**config.mk**
```make
export PLATFORM = asap7
export DESIGN_NAME = dot_accum_flat
export DESIGN_NICKNAME = d
export VERILOG_FILES = /design/src/rtl/dot_accum_pkg.sv /design/src/rtl/dot_accum_if.sv /design/src/rtl/dot_accum_sat_add.sv /design/src/rtl/dot_accum.sv /design/src/flat_wrapper.sv
export SDC_FILE = /design/constraint.sdc
export NUM_CORES = 1
export LEC_CHECK = 0
export BUFFER_PORTS_ARGS = -buffer_cell BUFx2_ASAP7_75t_R
export CORE_AREA = 1.5 1.5 16.9 15.5
export CORNER = TC
export CTS_BUF_LIST = BUFx16f_ASAP7_75t_R
export CTS_CLUSTER_SIZE = 14
export DETAILED_ROUTE_END_ITERATION = 12
export DIE_AREA = 0 0 18.4 17
export HOLD_SLACK_MARGIN = 10.0
export SLEW_MARGIN = 20
export SYNTH_ARGS = -nofsm -noshare
export SYNTH_HDL_FRONTEND = slang
export SYNTH_SLANG_ARGS = --single-unit
```
**constraint.sdc**
```tcl
# times in ps, capacitances in fF
create_clock -name clk -period 390 [get_ports clk]
set_input_delay 78 -clock clk [delete_from_list [all_inputs] [get_ports clk]]
set_output_delay 78 -clock clk [all_outputs]
set_load 2 [all_outputs]
```
**src/rtl/dot_accum_pkg.sv**
```systemverilog
// Shared types and constants for the dot_accum burst accumulator.
package dot_accum_pkg;

    localparam int LEN_DEF   = 8;
    localparam int ACC_W_DEF = 24;
    localparam int PROD_W    = 16;

    typedef enum logic {
        ACC  = 1'b0,
        HOLD = 1'b1
    } state_t;

    function automatic int clog2(input int value);
        int r;
        r = 0;
        for (int i = 0; i < 31; i++) begin
            if ((1 << i) < value) r = i + 1;
        end
        return r;
    endfunction

endpackage

```
**src/rtl/dot_accum_if.sv**
```systemverilog
// Product input / sum output handshake bundle for dot_accum.
// valid/ready: a transfer happens on a rising edge where both valid and ready are 1.
interface dot_accum_if
    import dot_accum_pkg::*;
#(
    parameter int ACC_W = ACC_W_DEF
);
    logic [PROD_W-1:0] prod_i;
    logic              prod_valid_i;
    logic              prod_ready_o;
    logic              clr_i;
    logic [ACC_W-1:0]  sum_o;
    logic              sum_valid_o;
    logic              sum_ready_i;
    logic              ovf_o;
    state_t            state_dbg;

    modport slave (
        input  prod_i, prod_valid_i, clr_i, sum_ready_i,
        output prod_ready_o, sum_o, sum_valid_o, ovf_o, state_dbg
    );

    modport master (
        output prod_i, prod_valid_i, clr_i, sum_ready_i,
        input  prod_ready_o, sum_o, sum_valid_o, ovf_o, state_dbg
    );
endinterface

```
**src/rtl/dot_accum_sat_add.sv**
```systemverilog
// W-bit adder with carry out; wraps by default, clamps to all-ones when
// DOT_ACCUM_SAT_EN is defined.
module sat_add #(
    parameter int W = 24
) (
    input  logic [W-1:0] a,
    input  logic [W-1:0] b,
    output logic [W-1:0] sum,
    output logic         carry
);
    logic [W:0] full;

    assign full  = {1'b0, a} + {1'b0, b};
    assign carry = full[W];

`ifdef DOT_ACCUM_SAT_EN
    // Once clamped, any nonzero addend carries again, so the value stays pinned.
    assign sum = carry ? {W{1'b1}} : full[W-1:0];
`else
    assign sum = full[W-1:0];
`endif
endmodule

```
**src/rtl/dot_accum.sv**
```systemverilog
// Accumulates LEN unsigned products per burst and holds the total until consumed.
// Optional saturation via DOT_ACCUM_SAT_EN (implemented in sat_add).
module dot_accum
    import dot_accum_pkg::*;
#(
    parameter int LEN   = LEN_DEF,
    parameter int ACC_W = ACC_W_DEF
) (
    input  logic        clk,
    input  logic        rst_n,
    dot_accum_if.slave  bus
);
    localparam int CNT_W = clog2(LEN + 1);

    state_t           state;
    logic [ACC_W-1:0] acc;
    logic [ACC_W-1:0] add_sum;
    logic [ACC_W-1:0] sum_q;
    logic [CNT_W-1:0] cnt;
    logic             ovf_acc;
    logic             ovf_q;
    logic             carry;
    logic             last;

    assign last = (cnt == CNT_W'(LEN - 1));

    sat_add #(.W(ACC_W)) u_sat_add (
        .a     (acc),
        .b     (ACC_W'(bus.prod_i)),
        .sum   (add_sum),
        .carry (carry)
    );

    always_ff @(posedge clk or negedge rst_n) begin
        if (!rst_n) begin
            state   <= ACC;
            acc     <= '0;
            cnt     <= '0;
            ovf_acc <= 1'b0;
            sum_q   <= '0;
            ovf_q   <= 1'b0;
        end else if (bus.clr_i) begin
            state   <= ACC;
            acc     <= '0;
            cnt     <= '0;
            ovf_acc <= 1'b0;
            ovf_q   <= 1'b0;
        end else begin
            case (state)
                ACC: begin
                    if (bus.prod_valid_i) begin
                        if (last) begin
                            // Final product goes straight to the result register.
                            sum_q <= add_sum;
                            ovf_q <= ovf_acc | carry;
                            state <= HOLD;
                        end else begin
                            acc     <= add_sum;
                            cnt     <= cnt + CNT_W'(1);
                            ovf_acc <= ovf_acc | carry;
                        end
                    end
                end
                HOLD: begin
                    if (bus.sum_ready_i) begin
                        state   <= ACC;
                        acc     <= '0;
                        cnt     <= '0;
                        ovf_acc <= 1'b0;
                        ovf_q   <= 1'b0;
                    end
                end
                default: state <= ACC;
            endcase
        end
    end

    assign bus.prod_ready_o = (state == ACC);
    assign bus.sum_valid_o  = (state == HOLD);
    assign bus.sum_o        = sum_q;
    assign bus.ovf_o        = ovf_q;
    assign bus.state_dbg    = state;
endmodule

```
**src/flat_wrapper.sv**
```systemverilog
// flat-port wrapper written by rule: the top's interface ports become plain ports
module dot_accum_flat import dot_accum_pkg::*;
#(
    parameter int LEN   = LEN_DEF,
    parameter int ACC_W = ACC_W_DEF
)
  (clk, rst_n, bus_prod_i, bus_prod_valid_i, bus_clr_i, bus_sum_ready_i, bus_prod_ready_o, bus_sum_o, bus_sum_valid_o, bus_ovf_o, bus_state_dbg);
  dot_accum_if #(.ACC_W(ACC_W)) bus_i ();
  input  logic clk;
  input  logic rst_n;
  input wire logic [$bits(bus_i.prod_i)-1:0] bus_prod_i;
  input wire logic [$bits(bus_i.prod_valid_i)-1:0] bus_prod_valid_i;
  input wire logic [$bits(bus_i.clr_i)-1:0] bus_clr_i;
  input wire logic [$bits(bus_i.sum_ready_i)-1:0] bus_sum_ready_i;
  output wire logic [$bits(bus_i.prod_ready_o)-1:0] bus_prod_ready_o;
  output wire logic [$bits(bus_i.sum_o)-1:0] bus_sum_o;
  output wire logic [$bits(bus_i.sum_valid_o)-1:0] bus_sum_valid_o;
  output wire logic [$bits(bus_i.ovf_o)-1:0] bus_ovf_o;
  output wire logic [$bits(bus_i.state_dbg)-1:0] bus_state_dbg;
  assign bus_i.prod_i = bus_prod_i;
  assign bus_i.prod_valid_i = bus_prod_valid_i;
  assign bus_i.clr_i = bus_clr_i;
  assign bus_i.sum_ready_i = bus_sum_ready_i;
  assign bus_prod_ready_o = bus_i.prod_ready_o;
  assign bus_sum_o = bus_i.sum_o;
  assign bus_sum_valid_o = bus_i.sum_valid_o;
  assign bus_ovf_o = bus_i.ovf_o;
  assign bus_state_dbg = bus_i.state_dbg;
  dot_accum #(.LEN(LEN), .ACC_W(ACC_W)) u_core (.clk(clk), .rst_n(rst_n), .bus(bus_i));
endmodule
```
# Word-level counts from Yosys, hierarchy flattened
# Index checks and enable logic that the tools add are counted.
# Widths: inputs -> output; s select.
dict set report op_classes {
  div 0
  eq_ne 5
  n_lt_le_gt_ge 0
  n_reduce_logical 3
  add_sub_neg 2
  n_bitwise 3
  n_shift 0
  n_mul 0
  n_mux 24
}
# cell n
set op_table {}
lappend op_table {{$mux 24} 4}
lappend op_table {{$pmux 24 s2} 1}
lappend op_table {{$add 24x16->25} 1}
lappend op_table {{$mux 4} 4}
lappend op_table {{$mux 1} 11}
lappend op_table {{$ne 3x3->1 const B} 3}
lappend op_table {{$pmux 4 s2} 1}
lappend op_table {{$pmux 1 s2} 3}
lappend op_table {{$reduce_and 3->1} 2}
lappend op_table {{$add 4x1->4 const B} 1}
lappend op_table {{$eq 4x3->1 const B} 1}
lappend op_table {{$reduce_and 4->1} 1}
lappend op_table {{$ne 3x2->1 const B} 1}
lappend op_table {{$not 1->1} 2}
lappend op_table {{$or 1x1->1} 1}
dict set report totals {
  output_inout_bits 28
  memories 0
  word_cells 43
  ramBits 0
  inputBits 21
  ff_bits 55
  latch_bits 0
  mem_bits_ro 0
}

# Longest topological paths before layout
# Gate-level depths: netlist of run 1.
dict set report depth {
  ltp_word 6
  ltp_mapped 10
  ltp_nobuf 10
}

# Hierarchy
# From an unflattened synthesis of run 1, not the netlist that was laid out.
dict set report hier_totals {
  hier_cells 396
  hier_area_um2 56.629
}
# module instances cells_each area_each_um2 seq_area_each_um2
set by_module_without_submodules {}
lappend by_module_without_submodules {dot_accum 1 227 36.319 20.849}
lappend by_module_without_submodules {sat_add 1 169 20.310 0.000}

# Least setup slack after synthesis of run 1
# Ideal clock, no wire load.
dict set report synth_timing {
  kind {register to register}
  start {reg u_core.acc[0]}
  end {reg u_core.acc[18]}
  required_time_ps 368.1
  setup_ps 21.9
  path_stages_with_launch 11
  setup_slack_ps 30.0
  n_path_buf 0
  synth_period_minus_slack_ps 360.0
  arrival_time_ps 338.1
  cell_sequence {DFFASRHQNx1 -> INVx1 -> AND2x2 -> FAx1 -> INVx1 -> OA211x2 -> OA31x2 -> OR2x2 -> AO221x1 -> NAND3x1 -> AO32x1}
}
dict set report synth_via {
  elab_chain_len 5
}
# element line
set synth_lines {}
lappend synth_lines {{start: declaration} dot_accum.sv:16} ;# logic [ACC_W-1:0] acc;
lappend synth_lines {{start signal: assignment} dot_accum.sv:58} ;# acc <= add_sum;
lappend synth_lines {{$add 24x16->25} dot_accum_sat_add.sv:13} ;# assign full = {1'b0, a} + {1'b0, b};
lappend synth_lines {{$mux 24} dot_accum.sv:52} ;# if (last) begin
lappend synth_lines {{$mux 24} dot_accum.sv:51} ;# if (bus.prod_valid_i) begin
lappend synth_lines {{$pmux 24 s2} dot_accum.sv:49} ;# case (state)
lappend synth_lines {{$mux 24} dot_accum.sv:42} ;# end else if (bus.clr_i) begin
# Every way passes these cells. The select of a mux whose other input is x is not followed.
# A chain may end at the register's enable or synchronous reset.

# Final worst setup path of run 1
dict set report layout_timing {
  start {reg u_core.acc[0]}
  end {reg u_core.acc[14]}
}
# The elaborated chain is that of the path after synthesis.

==> summary.txt, run 1 <==
Run status: complete, no violations
Post-synthesis cell area: 62.52 µm²
Clk sinks: 55
Clock Pin Slew Worst Setup and Hold Paths: 13 ps
CP most frequent cell: INVx1
Synth-to-layout area growth: 17.37%
Final HPWL DP: 1168 µm
Post-route ant nets: 0
Crit path buf inv count: 2
First-pass DRT Iterations: 4
Postcts setup bufs: 0
DR DRC count: 0
Crit path capture type: flip-flop
Reg-to-Reg Start: u_core.acc[0]
Routability cong.: 0.5593
Max VDD drop: 2.655 mV
DIE HEIGHT: 17 µm
Hold Path Origin: u_core.ovf_acc
Crit path from: u_core.acc[0]
Rel. slew slack: 43.44%
Final Max Tran Viols: 0
Synth Register Bits: 55
Final wirelength: 1564 µm
Maxcap violations: 0
Clk_skew: 3.472 ps
Ys Warns: 1
Hold Crit Class: reg2reg
Slew @ Worst Pin: 181.0 ps
Root buf cell: BUFx16f
Critical-path top delay cell: DFFASRHQNx1
Vias in the first global route: 4,440
Cells after synthesis: 479
P per Cell Area: 8000 nW/µm²
Fin Setup TNS: 0 ps
Via Count: 5,060
Largest net degree at the start of global routing: 56
Final Hold Fails: 0
TritonCTS buffer count: 5
Synth unique cells: 38
CTS tree: built
PortBufs: 48
Part of the cycle the worst path needs: 95.46%
WP data required: 409 ps
Die area: 312.8 µm²
Setup crit start kind: flip-flop
# rows: 51
Share of post-route cells with drive strength above 1: 34.86%
I/O pin total: 49
CP cell instances: INVx1 -> AND2x2 -> FAx1 -> INVx1 -> OA211x2 -> OA31x2 -> OR3x1 -> AO221x1 -> XNOR2x2 -> OAI22x1
Fmax: 2686 MHz
First-pass GRT wire length: 2370 µm
Cts hold-fix bufs: 0
Avg WL per Cell: 2.267 µm
Synth top area share: 33.35%
RSZ-0062 raised after global routing: false
Core area: 211.2 µm²
Worst Path Arrival: 391 ps
Lkg Pwr: 57.86 nW
Antenna diodes: 0
Fin crit period: 372.3 ps
Worst Reg-to-Reg Cells: 10
Initial core utilization: 29.61%
Grt ovf: 0
Top cells by area, synth: DFFASRHQNx1 33%, AND2x2 6.4%, XNOR2x2 6.4%
Total Nets Final: 609
Slowest stage delay, CP: 65 ps
Hold path depth: 1
Top cell family by delay on the critical path: compound AO/OA/AOI/OAI gates
Initial DRC Count: 106
Post-synthesis cell type with the largest combined area: DFFASRHQNx1
Gr usage total: 5.954%
Hold slack final: 56.62 ps
# setup viols final: 0
CTS max path bufs: 2
Vias per cell: 7.333
Setup CP Type: reg2reg
Critical path depth in cells: 10
Mean post-synth cell area: 0.1305 µm²
Die width: 18.40 µm
Sequential-to-total area share from yosys stat: 33.35%
Clock Latency Late Sink: 44 ps
Critical Path Fanout Max: 3
H-tree levels: 2
-- cells in the final DEF (no fill, tap or decap), types with 3 or more instances in the layout --
cell / count
XOR2x2: 3
AO32x1: 9
MAJx2: 4
OAI22x1: 3
OR4x1: 11
AND4x1: 13
TIEHIx1: 55
AO22x1: 7
AND3x1: 32
NOR3x1: 4
OAI21x1: 9
AOI21x1: 9
NAND2x1: 12
AOI211x1: 5
OA21x2: 17
AOI22x1: 4
XNOR2x2: 25
AND2x2: 46
DFFASRHQNx1: 55
AO21x1: 39
BUFx16f: 5
NAND3x1: 5
OR3x1: 21
OA211x2: 11
OR2x2: 18
BUFx2: 48
NOR2x1: 14
AO221x1: 7
AO31x2: 3
BUFx3: 15
INVx1: 65
-- routing by layer --
| layer | vias to the layer above | routed length (µm) | global-route usage (%) |
|---|---|---|---|
| M7 | - | 0 | 0 |
| M6 | 0 | 0 | 0 |
| M5 | 0 | 38 | 1.483 |
| M4 | 39 | 129 | 1.681 |
| M3 | 299 | 751 | 11.54 |
| M2 | 2888 | 645 | 14.29 |
| M1 | 1834 | - | - |
-- cells in the mapped netlist, drive strengths merged --
master	n
NOR3	4
AO32	10
TIEHI	1
BUF	18
AOI221	2
OA221	1
DFFASRHQN	55
OA31	1
AO31	3
AO221	9
AO22	7
XNOR2	26
OA211	11
OR4	11
XOR2	3
AOI22	4
AND3	32
INV	64
AO211	1
AOI211	5
OR3	21
AOI21	9
NAND3	5
AND2	46
OAI21	9
NOR2	14
AO21	39
OA21	17
AND4	13
OR2	18
NAND2	12
FA	1
MAJ	4
OAI22	3
-- cell families (layout without fill, tap and decap cells) --
family,Yosys count,in the layout,share of synthesized area (%)
AO/OA/AOI/OAI,131,131,25.02
XOR/XNOR,29,29,7.463
adder cells (fa/ha/maj),5,5,1.166
buffers and inverters,82,137,6.693
flip-flops,55,55,33.35
other,1,55,0.06996
AND/OR/NAND/NOR,176,176,26.24
-- power by group --
group,internal (W),total (W),leakage (nW),switching [W]
Clock,0.0000913,0.000157,2.74,0.0000661
Sequential,0.000148,0.000167,8.52,0.0000190
Combinational,0.000126,0.000263,46.6,0.000136
-- cell type report --
type | instances | area [µm²]
Clock buffer | 5 | 1.604
Fill cell | 1041 | 137.8
Tie cell | 55 | 2.406
Inverter | 64 | 2.799
Timing Repair Buffer | 65 | 5.103
Clock inverter | 3 | 0.1895
Tap cell | 102 | 2.974
Multi-Input combinational cell | 341 | 37.46
Sequential cell | 55 | 20.85
-- state kept, by name, indices dropped and copies added, names as in the netlist --
signal and cells:
u_core.bus.sum_o 24, u_core.cnt 4, u_core.acc 24, u_core.ovf_acc 1, u_core.bus.ovf_o 1, u_core.bus.state_dbg 1
-- per-stage QoR --
step	worst slack [ps]	util, %	cell area [µm²]	instances	total power (W)
floorplan	30.01	-	64.88	533	0.0003806
global placement	4.466	33.89	71.57	682	0.0004286
detailed placement	2.436	33.89	71.57	682	0.0004307
CTS	12.17	34.74	73.37	690	0.0005891
global route	6.143	34.75	73.38	690	0.0006090
finish	17.70	34.75	73.38	690	0.0005871
-- final timing paths --
kind                                   to  slack [ps]
min reg2reg                u_core.ovf_acc          57
max in group asynchronous   u_core.acc[5]         269
max reg2reg                u_core.acc[14]          18
max                        u_core.acc[14]          18
min                        u_core.ovf_acc          57
min in group asynchronous  u_core.acc[21]          78
-- worst reg2reg max path: stages, from the launching register on --
cell         delay [ps]
DFFASRHQNx1          65
INVx1                18
AND2x2               26
FAx1                 26
INVx1                18
OA211x2              43
OA31x2               31
OR3x1                39
AO221x1              34
XNOR2x2              31
OAI22x1              16
-- repair_timing --
| action | CTS | global route |
|---|---|---|
| endpoints found under the setup margin | 0 | 1 |
| endpoints found under the hold margin | 0 | 0 |
| gates resized for setup | 0 | 1 |
(Power assumes the default switching activity.)
==> run 2, diff against run 1 <==
--- a/config.mk
+++ b/config.mk
@@ -13,6 +13,7 @@
 export DETAILED_ROUTE_END_ITERATION = 12
 export DIE_AREA = 0 0 18.4 17
 export HOLD_SLACK_MARGIN = 10.0
+export RECOVER_POWER = 50
 export SLEW_MARGIN = 20
 export SYNTH_ARGS = -nofsm -noshare
 export SYNTH_HDL_FRONTEND = slang
==> run 2 against run 1 <==
Flip-flop and latch count is the same; cell count unchanged; setup slack unchanged; clock-buffer cell count stayed put; core utilization about the same; register-to-register slack barely moved; cell area barely moved; clock skew stayed put; critical path type unchanged; highest routed layer unchanged.
==> summary.txt, run 2 (synthesis gave the netlist of run 1 again) <==
Run status: complete, no violations
Fmax: 2686 MHz (unchanged)
Synth-to-layout area growth: 17.35% (about the same)
Post-CTS Resized: 0 (unchanged)
Die width: 18.40 µm (unchanged)
First-pass GRT wire length: 2370 µm (unchanged)
Initial DRC Count: 106 (unchanged)
I/O pin total: 49 (unchanged)
Gr usage total: 5.954% (unchanged)
TritonCTS buffer count: 5 (unchanged)
Fin Setup TNS: 0 ps (unchanged)
CTS max path bufs: 2 (unchanged)
DR DRC count: 0 (unchanged)
Power Internal: 0.0003658 W (about the same)
Net switching power: 0.0002212 W (about the same)
DIE HEIGHT: 17 µm (unchanged)
Setup crit start kind: flip-flop
Antenna diodes: 0 (unchanged)
Cts hold-fix bufs: 0 (unchanged)
Clock network fraction of total power: 26.8% (about the same)
Share of post-route cells with drive strength above 1: 34.86% (unchanged)
Commonest non-fill, non-tap cells in the layout: 65 x INVx1, 55 x DFFASRHQNx1, 55 x TIEHIx1
Routability cong.: 0.5593 (unchanged)
Root buf cell: BUFx16f
Clock Pin Slew Worst Setup and Hold Paths: 13 ps (about the same)
Vias per cell: 7.335 (about the same)
CP most frequent cell: INVx1
Maxcap violations: 0 (unchanged)
Final HPWL DP: 1168 µm (unchanged)
Post-route ant nets: 0 (unchanged)
Seq pwr share: 28.5% (about the same)
First-pass DRT Iterations: 4 (unchanged)
Final Hold Fails: 0 (unchanged)
Placed cell area: 71.57 µm² (unchanged)
# setup viols final: 0 (unchanged)
Clk_skew: 3.472 ps (unchanged)
Vias in the first global route: 4,440 (unchanged)
Design area: 73.37 µm² (about the same)
Avg WL per Cell: 2.268 µm (about the same)
Design Power: 0.0005871 W (about the same)
Max VDD drop: 2.655 mV (about the same)
Final Max Tran Viols: 0 (unchanged)
Setup CP Type: reg2reg
RSZ-0062 raised after global routing: false
Crit path capture type: flip-flop
Combinational share of power: 44.7% (about the same)
Hold Crit Class: reg2reg
Postcts setup bufs: 0 (unchanged)
Core area: 211.2 µm² (unchanged)
Total Nets Final: 609 (unchanged)
Slew @ Worst Pin: 255.2 ps (+74.18 ps)
Part of the cycle the worst path needs: 95.46% (unchanged)
Rel. slew slack: 20.26% (-23 points)
Switching Share: 37.68% (about the same)
WP data required: 409 ps (about the same)
CTS tree: built
Final wirelength: 1565 µm (about the same)
Lkg Pwr: 57.83 nW (about the same)
Slowest stage delay, CP: 65 ps (about the same)
Initial core utilization: 29.61% (unchanged)
Via Count: 5,061 (+0.020%)
Critical Path Fanout Max: 3 (unchanged)
Fin crit period: 372.3 ps (unchanged)
Most common cell after layout, fill and taps aside: INVx1
PortBufs: 48 (unchanged)
Largest net degree at the start of global routing: 56 (unchanged)
Clock Latency Late Sink: 44 ps (about the same)
P per Cell Area: 8002 nW/µm² (about the same)
# rows: 51 (unchanged)
CP cell instances: INVx1 -> AND2x2 -> FAx1 -> INVx1 -> OA211x2 -> OA31x2 -> OR3x1 -> AO221x1 -> XNOR2x2 -> OAI22x1
Die area: 312.8 µm² (unchanged)
Worst Path Arrival: 391 ps (about the same)
H-tree levels: 2 (unchanged)
Critical-path top delay cell: DFFASRHQNx1
Final core utilization: 34.74% (about the same)
Grt ovf: 0 (unchanged)
Clk sinks: 55 (unchanged)
[run 2: changes by cell type in the layout (fill, tap and decap cells not counted)]
cell | previous run | this run
BUFx2 | 48 | 49
BUFx3 | 15 | 14
[run 2: path summary, 6_finish.rpt]
path,startpoint,end,slack [ps],cells past startpoint
setup / recovery,u_core.acc[0],u_core.acc[14],18,10
hold / removal,u_core.ovf_acc,u_core.ovf_acc,57,1
setup reg to reg,u_core.acc[0],u_core.acc[14],18,10
hold reg to reg,u_core.ovf_acc,u_core.ovf_acc,57,1
max in group asynchronous,rst_n,u_core.acc[5],237,2
min in group asynchronous,rst_n,u_core.bus.sum_o[21],102,2
[run 2: stage by stage]
stage | hold slack, ps | std cells | setup slack, ps
2_1_floorplan | 54.94 | 533 | 30.01
3_3_place_gp | 56.74 | 682 | 4.466
3_5_place_dp | 57.15 | 682 | 2.436
4_1_cts | 56.81 | 690 | 12.17
5_1_grt | 57.41 | 690 | 6.143
6_report | 56.62 | 690 | 17.70
[run 2: worst max-delay path, delay by kind of cell (launching register included)]
| family | cells | cell delay [ps] |
|---|---|---|
| and+or+nand+nor | 2 | 64 |
| DFF | 1 | 65 |
| adders and majority gates | 1 | 26 |
| xor gates and xnor gates | 1 | 31 |
| buffers and inverters | 2 | 36 |
| AOI/OAI and AO/OA | 4 | 124 |
[run 2: cell type report]
class | instances | area [µm²]
clock buffers | 5 | 1.604
clock inverters | 3 | 0.1895
fillers | 1040 | 137.8
inverters | 64 | 2.799
multi-input cells | 341 | 37.46
flip-flops and latches | 55 | 20.85
well taps | 102 | 2.974
tie cells | 55 | 2.406
repair buffers | 65 | 5.088
[run 2: power groups by stage]
stage | sequential (W) | combinational (W) | clock (W)
floorplan | 0.000167 | 0.000214 | 0
global placement | 0.000169 | 0.000259 | 0
detailed placement | 0.000169 | 0.000261 | 0
CTS | 0.000167 | 0.000262 | 0.000160
global route | 0.000169 | 0.000275 | 0.000165
finish | 0.000167 | 0.000263 | 0.000157
[run 2: per-layer routing]
| metal | vias to the layer above | part of all wire [%] | track usage [%] | wire (µm) |
|---|---|---|---|---|
| M7 | - | 0 | 0 | 0 |
| M3 | 299 | 48 | 11.54 | 751 |
| M1 | 1834 | - | - | - |
| M6 | 0 | 0 | 0 | 0 |
| M4 | 39 | 8.2 | 1.681 | 129 |
| M2 | 2889 | 41 | 14.29 | 646 |
| M5 | 0 | 2.4 | 1.483 | 38 |
==> run 3, diff against run 2 <==
--- a/config.mk
+++ b/config.mk
@@ -14,7 +14,8 @@
 export DIE_AREA = 0 0 18.4 17
 export HOLD_SLACK_MARGIN = 10.0
 export RECOVER_POWER = 50
-export SLEW_MARGIN = 20
+export REMOVE_ABC_BUFFERS = 1
+export SLEW_MARGIN = 10
 export SYNTH_ARGS = -nofsm -noshare
 export SYNTH_HDL_FRONTEND = slang
 export SYNTH_SLANG_ARGS = --single-unit
==> run 3 against run 2 <==
Setup slack better by 0.069 ps; clock skew up 0.13 ps; critical path depth unchanged; largest cell class unchanged; largest power group unchanged; highest routed layer unchanged.
==> summary.txt, run 3 (synthesis gave the netlist of run 1 again) <==
Fin crit period: 372.2 ps (-0.06950 ps)
Commonest non-fill, non-tap cells in the layout: 64 x INVx1, 55 x DFFASRHQNx1, 55 x TIEHIx1
Core area: 211.2 µm² (unchanged)
Final HPWL DP: 1153 µm (-1.2%)
Via Count: 4,992 (-1.4%)
# setup viols final: 0 (unchanged)
First-pass DRT Iterations: 4 (unchanged)
Clock Latency Late Sink: 44 ps (about the same)
Gr usage total: 5.960% (about the same)
Post-CTS Resized: 0 (unchanged)
Clk_skew: 3.600 ps (+0.1281 ps)
Initial DRC Count: 122 (+15%)
Initial core utilization: 29.61% (unchanged)
CTS tree: built
Share of post-route cells with drive strength above 1: 35.08% (+0.22 points)
Hold Path Origin: u_core.acc[1]
Most common cell after layout, fill and taps aside: INVx1
DP Cell Count: 684 (+0.29%)
Worst Reg-to-Reg Cells: 10 (unchanged)
Part of the cycle the worst path needs: 95.44% (about the same)
Placed cell area: 71.75 µm² (+0.24%)
Multi-input logic area: 37.44 µm² (about the same)
Worst Path Arrival: 396 ps (+5 ps)
P per Cell Area: 8015 nW/µm² (+0.17%)
TritonCTS buffer count: 5 (unchanged)
Final Max Tran Viols: 0 (unchanged)
Crit path capture type: flip-flop
Hold path depth: 1 (unchanged)
Run status: complete, no violations
Cts hold-fix bufs: 0 (unchanged)
Antenna diodes: 0 (unchanged)
Avg WL per Cell: 2.217 µm (-2.3%)
Rel. slew slack: 20.02% (-0.24 points)
Die width: 18.40 µm (unchanged)
Routability cong.: 0.5547 (-0.82%)
Total Nets Final: 611 (+0.33%)
Post-route setup slack: 17.77 ps (+0.06950 ps)
Design area: 73.59 µm² (+0.30%)
I/O pin total: 49 (unchanged)
Clock Pin Slew Worst Setup and Hold Paths: 13 ps (about the same)
WP data required: 414 ps (+5 ps)
Reg-to-Reg Start: u_core.acc[0]
Setup CP Type: reg2reg
Largest net degree at the start of global routing: 56 (unchanged)
Hold Crit Class: reg2reg
Setup slack after placement: -2.815 ps (-5.252 ps)
Setup crit start kind: flip-flop
Slew @ Worst Pin: 255.9 ps (+0.7761 ps)
Synth-to-layout area growth: 17.70%
CTS max path bufs: 2 (unchanged)
# rows: 51 (unchanged)
WHS Endpoint: u_core.acc[1]
Final wirelength: 1534 µm (-2.0%)
DR DRC count: 0 (unchanged)
Grt ovf: 0 (unchanged)
RSZ-0062 raised after global routing: false
Post-route ant nets: 0 (unchanged)
First-pass GRT wire length: 2420 µm (+2.1%)
Clk sinks: 55 (unchanged)
FF-to-FF setup slack: 18 ps (about the same)
# fillers: 1,006 (-3.3%)
Die area: 312.8 µm² (unchanged)
Root buf cell: BUFx16f
Lkg Pwr: 58.23 nW (+0.71%)
Fmax: 2686 MHz (about the same)
Final Hold Fails: 0 (unchanged)
Vias per cell: 7.214 (-1.6%)
Reg area: 20.85 µm² (unchanged)
Maxcap violations: 0 (unchanged)
DIE HEIGHT: 17 µm (unchanged)
H-tree levels: 2 (unchanged)
PortBufs: 48 (unchanged)
Design Power: 0.0005898 W (+0.46%)
Vias in the first global route: 4,717 (+6.2%)
Max VDD drop: 2.851 mV (+7.4%)
Critical Path Fanout Max: 5 (+2)
Finished Layout Cells: 692 (+0.29%)
Postcts setup bufs: 0 (unchanged)
Reg-to-Reg End: u_core.acc[18]
[run 3: metrics by stage]
stage / util, % / hold slack, ps / setup TNS [ps]
final: 34.85 / 57.61 / 0
after global routing: 34.85 / 59.33 / 0
after CTS: 34.85 / 56.92 / 0
after detailed placement: 33.98 / 57.30 / -2.815
after global placement: 33.98 / 56.66 / 0
after floorplan: - / 54.94 / -7.288
[run 3: per-layer routing]
layer / routed length [µm] / global-route usage (%)
M6: 0 / 0
M5: 41 / 1.483
M7: 0 / 0
M3: 760 / 12.25
M2: 620 / 13.72
M4: 112 / 1.434
[run 3: cell type report]
class	instances	area share, %
clock buffer	5	2.180
clock inverter	3	0.3368
inverter	64	3.804
multi-input combinational	341	50.88
sequential	55	28.33
tap	102	4.042
tie	55	3.269
timing repair buffer	67	7.153
[run 3: worst max-delay path by stage]
stage                             start              endpoint  slack (ps)  depth (start not counted)
final                     u_core.acc[0]        u_core.acc[18]          18                         10
after global routing      u_core.acc[0]        u_core.acc[18]           1                         10
after CTS                 u_core.acc[0]        u_core.acc[18]          18                         10
after detailed placement  bus_prod_i[0]        u_core.acc[18]          -3                         10
after global placement    bus_prod_i[0]        u_core.acc[18]           2                         10
after floorplan               bus_clr_i  u_core.bus.sum_o[16]          -7                          6
[run 3: power by group]
part	internal, W	total (W)	switching [W]
clock network	0.0000924	0.000161	0.0000690
registers	0.000148	0.000167	0.0000185
logic	0.000126	0.000262	0.000135
total	0.000367	0.000590	0.000223
[run 3: critical path, stage by stage (launching register included)]
cell and delay (ps):
DFFASRHQNx1 59, INVx1 15, AND2x2 25, FAx1 26
INVx1 19, OA211x2 44, OA31x2 31, OR2x2 28
AO221x1 47, NAND3x1 29, AO32x1 27
